`src/rtl/converter_pkg.sv`:
```
// Shared definitions for the TDM<->STM converter: sync state encoding,
// default frame geometry and a window decode helper.
package converter_pkg;

   typedef enum logic {
      HUNT   = 1'b0,
      LOCKED = 1'b1
   } sync_state_t;

   localparam int DEF_FRAME_LEN = 32;
   localparam int DEF_TX_OFS    = 1;
   localparam int DEF_TX_BITS   = 30;
   localparam int DEF_RX_OFS    = 2;
   localparam int DEF_RX_BITS   = 29;
   localparam int DEF_MISS_MAX  = 2;

   // True when pos lies in the half-open range [ofs, ofs+bits).
   function automatic logic in_window(input logic [31:0] pos, input int ofs, input int bits);
      return (pos >= 32'(ofs)) && (pos < 32'(ofs + bits));
   endfunction

endpackage

```
`src/rtl/converter_sync_tracker.sv`:
```
// Frame sync tracker: detects f0 falling edges, hunts/locks to the frame,
// keeps the in-frame bit position and flags early pulses and sync loss.
module converter_sync_tracker
   import converter_pkg::*;
#(
   parameter int FRAME_LEN = DEF_FRAME_LEN,
   parameter int MISS_MAX  = DEF_MISS_MAX
) (
   input  logic                         c4,
   input  logic                         reset_rg,
   input  logic                         f0,
   output logic                         active,
   output logic [$clog2(FRAME_LEN)-1:0] bit_cnt,
   output logic                         locked,
   output logic                         frame_err
);

   localparam int CW = $clog2(FRAME_LEN);
   localparam int MW = $clog2(MISS_MAX + 1);
   localparam logic [CW-1:0] LAST     = CW'(FRAME_LEN - 1);
   localparam logic [MW-1:0] MISS_TOP = MW'(MISS_MAX - 1);

   sync_state_t   state, state_nxt;
   logic [CW-1:0] cnt_q, cnt_nxt;
   logic [MW-1:0] miss_q, miss_nxt;
   logic          f0_q;
   logic          fall;

   assign fall   = f0_q & ~f0;
   assign locked = (state == LOCKED);

   always_ff @(posedge c4) begin
      if (reset_rg) begin
         state  <= HUNT;
         cnt_q  <= '0;
         miss_q <= '0;
         f0_q   <= 1'b1;
      end else begin
         state  <= state_nxt;
         cnt_q  <= cnt_nxt;
         miss_q <= miss_nxt;
         f0_q   <= f0;
      end
   end

   // A fall shows as position 0 in the very cycle it is seen, so the
   // registered count always holds the position of the following cycle's
   // frame unless a new fall overrides it.
   always_comb begin
      state_nxt = state;
      cnt_nxt   = cnt_q;
      miss_nxt  = miss_q;
      bit_cnt   = cnt_q;
      active    = 1'b0;
      frame_err = 1'b0;
      case (state)
         HUNT: begin
            cnt_nxt  = '0;
            miss_nxt = '0;
            if (fall) begin
               state_nxt = LOCKED;
               active    = 1'b1;
               bit_cnt   = '0;
               cnt_nxt   = CW'(1);
            end
         end
         LOCKED: begin
            active  = 1'b1;
            cnt_nxt = (cnt_q == LAST) ? '0 : cnt_q + CW'(1);
            if (fall) begin
               bit_cnt   = '0;
               cnt_nxt   = CW'(1);
               miss_nxt  = '0;
               frame_err = (cnt_q != '0);
            end else if (cnt_q == '0) begin
               // Expected frame start passed with no pulse.
               if (miss_q == MISS_TOP) begin
                  state_nxt = HUNT;
                  active    = 1'b0;
                  frame_err = 1'b1;
                  cnt_nxt   = '0;
                  miss_nxt  = '0;
               end else begin
                  miss_nxt = miss_q + MW'(1);
               end
            end
         end
         default: begin
            state_nxt = HUNT;
            cnt_nxt   = '0;
            miss_nxt  = '0;
         end
      endcase
   end

endmodule

```
`src/rtl/converter_frame_ctrl.sv`:
```
// Frame scheduler top: decodes tx/rx strobes from the sync tracker's bit
// position and runs the cpu_int handshake toward the STM.
module converter_frame_ctrl
   import converter_pkg::*;
#(
   parameter int FRAME_LEN = DEF_FRAME_LEN,
   parameter int TX_OFS    = DEF_TX_OFS,
   parameter int TX_BITS   = DEF_TX_BITS,
   parameter int RX_OFS    = DEF_RX_OFS,
   parameter int RX_BITS   = DEF_RX_BITS,
   parameter int MISS_MAX  = DEF_MISS_MAX
) (
   input  logic                         c4,
   input  logic                         reset_rg,
   input  logic                         f0,
   input  logic                         tx_valid,
   input  logic                         int_ack,
   output logic                         tx_load,
   output logic                         tx_shift_en,
   output logic                         rx_shift_en,
   output logic                         rx_latch,
   output logic                         cpu_int,
   output logic                         locked,
   output logic [$clog2(FRAME_LEN)-1:0] bit_cnt,
   output logic                         frame_err,
   output logic                         tx_underrun,
   output logic                         rx_overrun
);

   localparam logic [31:0] RX_END  = 32'(RX_OFS + RX_BITS);
   localparam logic [31:0] RX_LAST = 32'(RX_OFS + RX_BITS - 1);

   logic        active;
   logic [31:0] pos;
   logic        rx_done;

   converter_sync_tracker #(
      .FRAME_LEN (FRAME_LEN),
      .MISS_MAX  (MISS_MAX)
   ) u_sync (
      .c4        (c4),
      .reset_rg  (reset_rg),
      .f0        (f0),
      .active    (active),
      .bit_cnt   (bit_cnt),
      .locked    (locked),
      .frame_err (frame_err)
   );

   assign pos = 32'(bit_cnt);

   always_comb begin
      tx_load     = active && (pos == 32'd0);
      tx_shift_en = active && in_window(pos, TX_OFS, TX_BITS);
      rx_shift_en = active && in_window(pos, RX_OFS, RX_BITS);
      rx_latch    = active && (pos == RX_END) && rx_done;
      tx_underrun = tx_load && !tx_valid;
      rx_overrun  = rx_latch && cpu_int && !int_ack;
   end

   // rx_done marks that the last rx bit of the current frame was shifted;
   // any new frame start (including an early one) discards it.
   always_ff @(posedge c4) begin
      if (reset_rg) begin
         rx_done <= 1'b0;
      end else if (!active || tx_load || rx_latch) begin
         rx_done <= 1'b0;
      end else if (rx_shift_en && (pos == RX_LAST)) begin
         rx_done <= 1'b1;
      end
   end

   // A latch wins over a coincident acknowledge so the new frame is not lost.
   always_ff @(posedge c4) begin
      if (reset_rg) begin
         cpu_int <= 1'b0;
      end else if (rx_latch) begin
         cpu_int <= 1'b1;
      end else if (int_ack) begin
         cpu_int <= 1'b0;
      end
   end

endmodule
```
`config.mk`:
```
export PLATFORM = asap7
export DESIGN_NAME = converter_frame_ctrl
export DESIGN_NICKNAME = d
export VERILOG_FILES = /design/src/rtl/converter_pkg.sv /design/src/rtl/converter_sync_tracker.sv /design/src/rtl/converter_frame_ctrl.sv
export SDC_FILE = /design/constraint.sdc
export NUM_CORES = 1
export LEC_CHECK = 0
export BUFFER_PORTS_ARGS = -buffer_cell BUFx2_ASAP7_75t_R
export CAP_MARGIN = 25
export CORE_MARGIN = 2
export CORE_UTILIZATION = 24
export CORNER = TC
export CTS_CLUSTER_DIAMETER = 5
export DETAILED_ROUTE_END_ITERATION = 10
export HOLD_SLACK_MARGIN = 8.0
export SETUP_SLACK_MARGIN = 5.0
export SKIP_LAST_GASP = 1
export SLEW_MARGIN = 0
export SYNTH_ARGS = -nofsm -noshare
export SYNTH_HDL_FRONTEND = slang
export SYNTH_HIERARCHICAL = 1
export SYNTH_MINIMUM_KEEP_SIZE = 0
export SYNTH_SLANG_ARGS = --single-unit
```
`constraint.sdc`:
```
# times in ps, capacitances in fF
create_clock -name c4 -period 340 [get_ports c4]
set_input_delay 51 -clock c4 [delete_from_list [all_inputs] [get_ports c4]]
set_output_delay 51 -clock c4 [all_outputs]
set_load 2 [all_outputs]
```
* After elaboration in Yosys (flattened, before gate mapping) *
Index checks and enable logic that the tools add are counted.

word-level totals
  flip-flop bits (word level) = 11
  word-level logic and storage cells = 62
  input bits = 5

operators by class
  bitwise operators = 3
  eq/ne operators = 5
  mux-type cells = 22
  order comparisons = 3
  $add $sub $neg = 2
  reduce and logical (&&, ||, !) cells = 21

operators by type and width
  cell                   number
  $logic_not A32 Y1      1
  $mux W5                5
  $eq A5 B5 Y1 const B   3
  $logic_and A1 B1 Y1    11
  $mux W1                11
  $pmux W5 S2            1
  $mux W2                3
  $add A5 B1 Y5 const B  1
  $ge A5 B1 Y1 const B   1
  $ge A5 B2 Y1 const B   1
  $logic_not A5 Y1       1
  $lt A5 B5 Y1 const B   1
  $reduce_bool A5 Y1     1
  $pmux W2 S2            1
  $logic_not A1 Y1       3
  $ne A3 B3 Y1 const B   1
  $add A2 B1 Y2 const B  1
  $eq A2 B1 Y1 const B   1
  $logic_or A1 B1 Y1     2
  $not A1 Y1             2
  $pmux W1 S2            1
  $reduce_bool A2 Y1     1
  $reduce_or A2 Y1       1
  $and A1 B1 Y1          1

* Depth between registers and ports, before layout *
Gate-level depths: netlist (run 1).

  word-level depth = 9
  depth in mapped cells = 5
  depth with buffers taken out = 5

* By module *
The synthesis (run 1) kept the hierarchy.

by module, submodules not included
  module                  sequential area each (um^2)  instances  area each (um^2)  cells each
  converter_sync_tracker  2.624                        1          6.459             47
  converter_frame_ctrl    0.583                        1          2.202             21

* Worst setup path before layout (run 1) *
No wires, ideal clock.

  path type = register to output
  from = register u_sync.cnt_q[0]
  to = output rx_overrun
  cell stages (with the launch flop) = 6
  data arrival time = 228.5 ps
  path buffers = 0
  slack = 60.5 ps
  cell sequence = DFFHQNx1 -> AND5x2 -> AND3x1 -> OAI21x1 -> AND4x2 -> AND2x2

on the way
  word-level cells in the longest chain between the ends = 8
  elaborated cells on any way between the ends = 10

ends and longest elaborated chain
  what                              line                          source
  start, declared                   converter_sync_tracker.sv:24  logic [CW-1:0] cnt_q, cnt_nxt;
  start signal, assigned            converter_sync_tracker.sv:40  cnt_q <= cnt_nxt;
  $logic_not A5 Y1                  converter_sync_tracker.sv:75  end else if (cnt_q == '0) begin
  $mux W1                           converter_sync_tracker.sv:75
  $mux W1                           converter_sync_tracker.sv:70  if (fall) begin
  $pmux W1 S2                       converter_sync_tracker.sv:56  case (state)
  net active                        converter_frame_ctrl.sv:33    logic active;
  $logic_and A1 B1 Y1 (2 in a row)  converter_frame_ctrl.sv:56    rx_latch = active && (pos == RX_END) && rx_done;
  net rx_latch                      converter_frame_ctrl.sv:21    output logic rx_latch,
  $logic_and A1 B1 Y1 (2 in a row)  converter_frame_ctrl.sv:58    rx_overrun = rx_latch && cpu_int && !int_ack;
  end, declared                     converter_frame_ctrl.sv:27    output logic rx_overrun

The timed path passes the listed nets, and every way through them passes these cells.

* Worst setup path after layout (run 1) *
  from = register u_sync.cnt_q[0]
  to = output rx_overrun

on the way
  word-level cells in the longest chain between the ends = 8
  elaborated cells on any way between the ends = 10

ends and longest elaborated chain
  what                              line
  $logic_not A5 Y1                  converter_sync_tracker.sv:75
  $mux W1                           converter_sync_tracker.sv:75
  $mux W1                           converter_sync_tracker.sv:70
  $pmux W1 S2                       converter_sync_tracker.sv:56
  net active                        converter_frame_ctrl.sv:33
  $logic_and A1 B1 Y1 (2 in a row)  converter_frame_ctrl.sv:56
  $logic_and A1 B1 Y1 (2 in a row)  converter_frame_ctrl.sv:58

The timed path passes the listed nets, and every way through them passes these cells.

==> results_dict.tcl, run 1 <==
set metrics [dict create \
    overflow 0 \
    io_pins 19 \
    drc_errors 0 \
    run_status "finished, final reports clean" \
    crit_cells 6 \
    fmax_mhz 3060 \
    clock_latency_ps 40 \
    max_slew_margin_pct 85.49 \
    crit_slowest_cell "DFFHQNx1" \
    setup_viol 0 \
    yosysWarnings 33 \
    crit_type "reg -> out" \
    seq_area_frac_synth_pct 37.04 \
    ys_ff_latch 11 \
    slowest_delay_ps 60 \
    clock-sinks 11 \
    grt_max_degree 8 \
    gp_congestion 0.4890 \
    critPathTopFamily "simple AND/OR/NAND/NOR gates" \
    rr_worst_depth 5 \
    dr.pass1.iters 1 \
    via_count 668 \
    syn-num-nets 73 \
    die_w_um 10.01 \
    setup_ws_ps 13.19 \
    wl_per_cell_um 1.294 \
    worst-endpoint-required_ps 289 \
    rsz0062_at_grt "no" \
    initial_core_util_pct 25.72 \
    grt_pass1_wl_um 287 \
    dr.first_iter.drc_count 0 \
    fin_crit_ps 326.8 \
    num_rows 21 \
    fillers 162 \
    synth_cell_type_count 20 \
    cts_hold_buf 0 \
    setup_tns_ps 0 \
    first_global_vias 633 \
    cp_cell_sequence "AND5x2 > AND3x1 > OAI21x1 > AND4x2 > AND2x2 > BUFx2" \
    grt_usage_pct 2.204 \
    totalWireLength_um 176 \
    final_net_count 100 \
    netlist_instances 68 \
    avgSynthCellArea_um2 0.1274 \
    skew_ps 2.325 \
    slew_violations 0 \
    avgViaCountPerCell 4.912 \
    powerDensity_nw_per_um2 6743 \
    clockBufferDepth 2 \
    maxCapViolCount 0 \
    ir_drop_mv 1.738 \
    dp_hpwl_um 146.9 \
    finalHoldViolCount 0 \
    io_buffers 18 \
    worst_pin_slew_ps 46.42 \
    min_path_cells 2 \
    path_buf_inv 1 \
    cts_inserted_buffers 3 \
    h-tree-depth 1 \
    diodes 0 \
    die_height_um 10.01 \
    power_uw 79.83 \
    hold_path.class "in -> reg" \
    min_period_over_period_pct 96.12 \
    syn_area_um2 8.661 \
    area_growth_pct 36.69 \
    path_clk_slew_ps 19 \
    pre_cts_ws_ps 43.58 \
    start_kind "flip-flop" \
    path_max_fanout 6 \
    r2r_slack_ps 111 \
    cp.arrival_ps 276 \
    cts-root-buf "BUFx2" \
    drive_gt1_share_pct 52.13 \
    worstSetupEndpointType "output pin" \
    placeableCoreArea_um2 33.68 \
    cts_tree "done" \
    power_leakage_uw 0.01086 \
    antenna_left 0 \
    dieArea_um2 100.1 \
]
==> cells in the final DEF, fill, tap and decap left out <==
cell      synthesis  routed
AND5x2            1       1
OR3x1             2       2
OR2x2             3       3
AND3x1            7       7
AND4x2            2       2
NOR2x1            8       7
BUFx2             0      22
OA21x2            3       3
INVx1            10      10
OA211x2           1       1
NOR2x2            0       1
AND4x1            2       2
XNOR2x2           1       1
OAI21x1           2       2
AOI211x1          1       1
XOR2x2            2       2
OR4x2             2       2
DFFHQNx1         11      11
NAND2x1           2       2
BUFx3             0       5
OAI22x1           1       1
AND2x2            6       6
==> registers in the layout, indices dropped and copies added, names as in the netlist <==
register       flops
u_sync/f0_q        1
cpu_int            1
u_sync/miss_q      2
u_sync/locked      1
u_sync/cnt_q       5
rx_done            1
==> logic make-up after synthesis <==
| family | synth area share, % |
|---|---|
| DFF | 37.04 |
| and+or+nand+nor | 39.39 |
| buffers and inverters | 6.734 |
| xor gates and xnor gates | 5.556 |
| AOI/OAI and AO/OA | 11.28 |
==> per-stage QoR <==
| step | area [um^2] | hold slack (ps) | std cells | util [%] |
|---|---|---|---|---|
| after floorplan | 8.661 | 46.33 | 68 | - |
| after global placement | 11.23 | 70.23 | 129 | 33.33 |
| after detailed placement | 11.23 | 71.14 | 129 | 33.33 |
| after CTS | 11.78 | 27.93 | 136 | 34.98 |
| after global routing | 11.84 | 27.80 | 136 | 35.15 |
| final | 11.84 | 28.69 | 136 | 35.15 |
==> final timing paths <==
kind,start,endpoint
worst min register to register,u_sync/locked,u_sync/locked
worst min-delay path,reset_rg,u_sync/cnt_q[0]
worst max-delay path,u_sync/cnt_q[0],rx_overrun
worst max register to register,u_sync/cnt_q[4],cpu_int
==> synthesized netlist by cell type <==
| master | n | area [um^2] |
|---|---|---|
| OA21x2 | 3 | 0.3062 |
| NOR2x1 | 8 | 0.6998 |
| AND4x1 | 2 | 0.2041 |
| AOI211x1 | 1 | 0.1750 |
| INVx1 | 10 | 0.4374 |
| OA211x2 | 1 | 0.1166 |
| XNOR2x2 | 1 | 0.1604 |
| OR2x2 | 3 | 0.2624 |
| OAI22x1 | 1 | 0.1458 |
| AND4x2 | 2 | 0.2333 |
| XOR2x2 | 2 | 0.3208 |
| OAI21x1 | 2 | 0.2333 |
| AND5x2 | 1 | 0.2916 |
| NAND2x1 | 2 | 0.1750 |
| AND2x2 | 6 | 0.5249 |
| AND3x1 | 7 | 0.6124 |
| BUFx6f | 1 | 0.1458 |
| DFFHQNx1 | 11 | 3.208 |
| OR3x1 | 2 | 0.1750 |
| OR4x2 | 2 | 0.2333 |
==> what timing repair did <==
item / in CTS / in global routing
pin swaps: 0 / 0
setup endpoints to repair: 1 / 1
setup buffers: 3 / 0
resized for setup: 0 / 1
==> layer usage <==
layer | wire (um) | part of all wire [%] | global-route usage [%]
M7 | 0 | 0 | 0
M3 | 68 | 39 | 3.433
M6 | 0 | 0 | 0
M2 | 86 | 49 | 5.401
M4 | 17 | 9.7 | 1.548
M5 | 4 | 2.3 | 0.4612
==> final cells by class <==
type / instances / area, um^2 / area share (%)
inverters: 10 / 0.4374 / 3.695
clock buffers: 4 / 0.2916 / 2.463
multi-input cells: 46 / 4.928 / 41.63
well taps: 42 / 1.225 / 10.34
flip-flops and latches: 11 / 3.208 / 27.09
repair buffers: 23 / 1.750 / 14.78
==> power breakdown <==
part           switching, uW  internal, uW  leakage (uW)  total (uW)
Combinational           8.07          7.40       0.00816        15.5
Sequential              1.05          39.4       0.00243        40.4
Clock                   12.0          11.9      0.000273        23.9
Total                   21.2          58.7        0.0109        79.8
No activity file was read; power rests on OpenSTA's default activity.
==> run 2, diff against run 1 <==
- SKIP_CTS_REPAIR_TIMING: not set -> 1
- clock period: 340 -> 260 ps (I/O delays scaled with it)
==> run 2 against run 1 <==
The run now ends with setup timing unresolved. Global-route usage hardly changed. Combinational power grew 75%. Non-clock buffer count increased by 11. Worst hold slack worse by 13 ps. Routed wire length increased by 11%. Utilization increased by 5.2 points. Sequential power is 30% higher. Critical endpoint unchanged.
==> results_dict.tcl, run 2 (same netlist as run 1, synthesis figures left out) <==
set metrics [dict create \
    run_status "complete, but fails checks" \
    violations "setup timing" \
    fin_area_um2 13.59 \
    area_growth_pct 56.89 \
    grt_pass1_wl_um 281 \
    final_cell_mix "16 x BUFx2, 15 x BUFx3, 11 x DFFHQNx1" \
    dr_wl_m4_um 18 \
    overflow 0 \
    wl_m3_um 84 \
    cts_inserted_buffers 3 \
    m2Wirelength_um 89 \
    diodes 0 \
    finalHoldViolCount 0 \
    die_w_um 10.01 \
    worstSetupEndpointType "output pin" \
    clock_latency_ps 41 \
    dr.first_iter.drc_count 4 \
    clockBufferDepth 2 \
    dr.pass1.iters 2 \
    clock-sinks 11 \
    ir_drop_mv 2.258 \
    setup_viol 7 \
    slew_violations 0 \
    initial_core_util_pct 25.72 \
    crit_type "reg -> out" \
    num_rows 21 \
    avgViaCountPerCell 4.748 \
    cts_tree "done" \
    via_count 698 \
    power_leakage_uw 0.01447 \
    top_regs "u_sync/cnt_q: 5 flops, u_sync/miss_q: 2 flops" \
    max_slew_margin_pct 86.41 \
    worst-endpoint-required_ps 221 \
    fin_crit_ps 309.1 \
    cts-root-buf "BUFx2" \
    maxCapViolCount 0 \
    h-tree-depth 1 \
    worst_pin_slew_ps 43.50 \
    grt_usage_pct 2.205 \
    min_period_over_period_pct 118.9 \
    wl_per_cell_um 1.333 \
    first_global_vias 630 \
    final_common_cell "BUFx2" \
    start_kind "flip-flop" \
    powerDensity_nw_per_um2 9272 \
    antenna_left 0 \
    path_max_fanout 4 \
    setup_ws_ps -49.08 \
    hold_path.class "in -> reg" \
    top_register "u_sync/cnt_q" \
    totalWireLength_um 196 \
    grt_max_degree 8 \
    power_uw 126.0 \
    gp_congestion 0.4862 \
    io_buffers 18 \
    drc_errors 0 \
    io_pins 19 \
    dp_hpwl_um 151.3 \
    final_net_count 111 \
    path_clk_slew_ps 23 \
    fmax_mhz 3235 \
    placeableCoreArea_um2 33.68 \
    dpl_cell_area_um2 12.04 \
    skew_ps 2.740 \
    rsz0062_at_grt "yes" \
    dieArea_um2 100.1 \
    drive_gt1_share_pct 59.05 \
    worst_hold_slack_ps 15.66 \
    cp.arrival_ps 270 \
    setup_tns_ps -274.9 \
    largest_reg_flops 5 \
    die_height_um 10.01 \
]
-- run 2: worst max-delay path, cell delays in order, from the launching register on --
cell and delay [ps]:
DFFHQNx1 65, NOR2x2 24, NOR2x1 20, AND4x2 39, AND4x2 39, AND2x2 21, BUFx2 20
-- run 2: final timing paths --
path	start	depth (start not counted)	endpoint	slack [ps]
setup / recovery	u_sync/f0_q	6	rx_overrun	-49
hold / removal	reset_rg	2	u_sync/locked	16
setup reg to reg	u_sync/f0_q	6	rx_done	27
hold reg to reg	u_sync/locked	1	u_sync/locked	70
-- run 2: final cells by class --
class	instances	area, um^2
flip-flops and latches	11	3.208
multi-input cells	46	5.161
inverters	10	0.4374
clock buffers	4	0.4228
fillers	171	20.09
well taps	42	1.225
repair buffers	34	3.135
-- run 2: routing by layer --
layer  vias up  part of all wire (%)  GRT usage (%)
M4           5                   9.2          1.671
M6           0                     0              0
M5           0                   2.6         0.5870
M3          30                    43          3.433
M1         301                     -              -
M7           -                     0              0
M2         362                    45          5.191
-- run 2: power breakdown --
part | switching (uW) | internal (uW)
logic | 12.1 | 15.0
clock network | 18.4 | 27.8
registers | 1.37 | 51.3
-- run 2: stage by stage --
step	setup WS [ps]	utilization, %	cells
2_1_floorplan	-7.475	-	68
3_3_place_gp	-2.100	35.76	137
3_5_place_dp	-3.629	35.76	137
4_1_cts	-51.08	37.01	141
5_1_grt	-57.71	40.35	147
6_report	-49.08	40.35	147
==> run 3, diff against run 2 <==
- CORE_UTILIZATION: 24 -> 25
==> run 3 against run 2 <==
The flow still finishes with violations (setup timing). Worst setup slack improved by 3.9 ps. Combinational power is 11% lower. Register-to-register slack better by 3 ps. Maximum frequency increased by 1.3%. Clock power down 1%. Clock skew up 0.25 ps. Clock-buffer cell count is the same. Utilization shrank 0.31 points. Critical path depth is the same. Sequential share of layout area grew 0.62 points. Non-clock buffer count did not move.
==> results_dict.tcl, run 3 (same netlist as run 1, synthesis figures left out) <==
set metrics [dict create \
    run_status "complete, but fails checks" \
    violations "setup timing" \
    cp_cell_sequence "NOR2x2 > NOR2x1 > OR4x2 > OR2x2 > AND3x1 > BUFx3" \
    num_rows 21 \
    p_int_uw 91.96 \
    overflow 0 \
    setup_ws_ps -45.15 \
    clockPowerShare_pct 37.3 \
    netSwitchingFraction_pct 24.84 \
    max_slew_margin_pct 86.40 \
    worst-endpoint-required_ps 221 \
    avgViaCountPerCell 4.626 \
    drive_gt1_share_pct 59.05 \
    crit_cells 6 \
    powerDensity_nw_per_um2 9244 \
    area_growth_pct 52.85 \
    dp_hpwl_um 159.9 \
    antenna_left 0 \
    path_clk_slew_ps 23 \
    diodes 0 \
    p_sw_uw 30.40 \
    path_max_fanout 4 \
    seqCellArea_um2 3.208 \
    min_path_cells 2 \
    ir_drop_mv 6.199 \
    grt_usage_pct 2.389 \
    io_buffers 18 \
    placeableCoreArea_um2 33.07 \
    largest_reg_flops 5 \
    final_core_util_pct 40.04 \
    top_regs "u_sync/cnt_q: 5 flops, u_sync/miss_q: 2 flops" \
    fmax_mhz 3277 \
    grt_pass1_wl_um 307 \
    h-tree-depth 1 \
    path_buf_inv 1 \
    clockBufferDepth 2 \
    initial_core_util_pct 26.19 \
    seqPwrFrac_pct 43.1 \
    skew_ps 2.995 \
    slew_violations 0 \
    cts_tree "done" \
    hold_path.class "in -> reg" \
    final_net_count 111 \
    rr_worst_depth 6 \
    final_cell_mix "17 x BUFx2, 17 x BUFx3, 11 x DFFHQNx1" \
    die_height_um 9.885 \
    wl_per_cell_um 1.252 \
    gp_congestion 0.4621 \
    totalWireLength_um 184 \
    maxCapViolCount 0 \
    combPwrFrac_pct 19.6 \
    top_register "u_sync/cnt_q" \
    critPathTopFamily "simple AND/OR/NAND/NOR gates" \
    setup_viol 7 \
    crit_slowest_cell "DFFHQNx1" \
    first_global_vias 684 \
    cts-root-buf "BUFx2" \
    setup_tns_ps -262.7 \
    min_period_over_period_pct 117.4 \
    rsz0062_at_grt "yes" \
    fin_crit_ps 305.2 \
    crit_type "reg -> out" \
    clock_latency_ps 41 \
    cp.arrival_ps 266 \
    clock-sinks 11 \
    die_w_um 9.885 \
    io_pins 19 \
    finalHoldViolCount 0 \
    via_count 680 \
    grt_max_degree 8 \
    drc_errors 0 \
    dieArea_um2 97.71 \
    fillers 180 \
    dr.first_iter.drc_count 1 \
    start_kind "flip-flop" \
    cts_inserted_buffers 3 \
    power_leakage_uw 0.01383 \
    worst_pin_slew_ps 43.53 \
    dr.pass1.iters 2 \
    slowest_delay_ps 64 \
    multi_input_area_um2 5.001 \
    worstSetupEndpointType "output pin" \
]
run 3: cell type report:
cell class / instances / share of cell area [%]
inverters: 10 / 3.304
flip-flops and latches: 11 / 24.23
multi-input cells: 46 / 37.78
repair buffers: 34 / 22.25
well taps: 42 / 9.251
clock buffers: 4 / 3.194
run 3: metal layers:
metal  part of all wire (%)  GRT usage [%]  vias up  wire length [um]
M6                        0              0        0                 0
M3                       49          4.649       25                90
M4                      6.5          1.680        9                12
M2                       40          4.718      345                74
M5                      3.3         0.6253        0                 6
M1                        -              -      301                 -
M7                        0              0        -                 0
run 3: per-stage QoR:
step                worst slack, ps  hold slack [ps]  instances  total power (uW)  cell area (um^2)
finish                       -45.15            15.36        147             122.4             13.24
detailed placement           -4.357            61.37        140             76.74             12.25
CTS                          -53.36            14.31        144             121.3             12.67
global route                 -54.72            16.16        147             125.5             13.24
floorplan                    -7.475            34.33         68             69.32             8.661
global placement             -1.130            61.32        140             76.51             12.25
run 3: worst reg2reg max path, stage delays in order (launching register included):
cell and delay [ps]:
DFFHQNx1 64, NOR2x2 25, NOR2x1 20, AND4x2 39, BUFx3 20, OA21x2 20
AND4x1 30
run 3: worst paths after layout:
kind            startpoint            end  slack (ps)
max            u_sync/f0_q    tx_shift_en         -45
min               reset_rg  u_sync/locked          15
max reg2reg    u_sync/f0_q        rx_done          30
min reg2reg  u_sync/locked  u_sync/locked          70
run 3: power groups by stage:
stage | Sequential (uW) | Combinational [uW] | Clock, uW
final | 52.7 | 24.0 | 45.7
after global routing | 52.8 | 25.2 | 47.6
after CTS | 52.6 | 22.2 | 46.5
after detailed placement | 54.6 | 22.1 | 0
after global placement | 54.7 | 21.8 | 0
after floorplan | 55.1 | 14.2 | 0
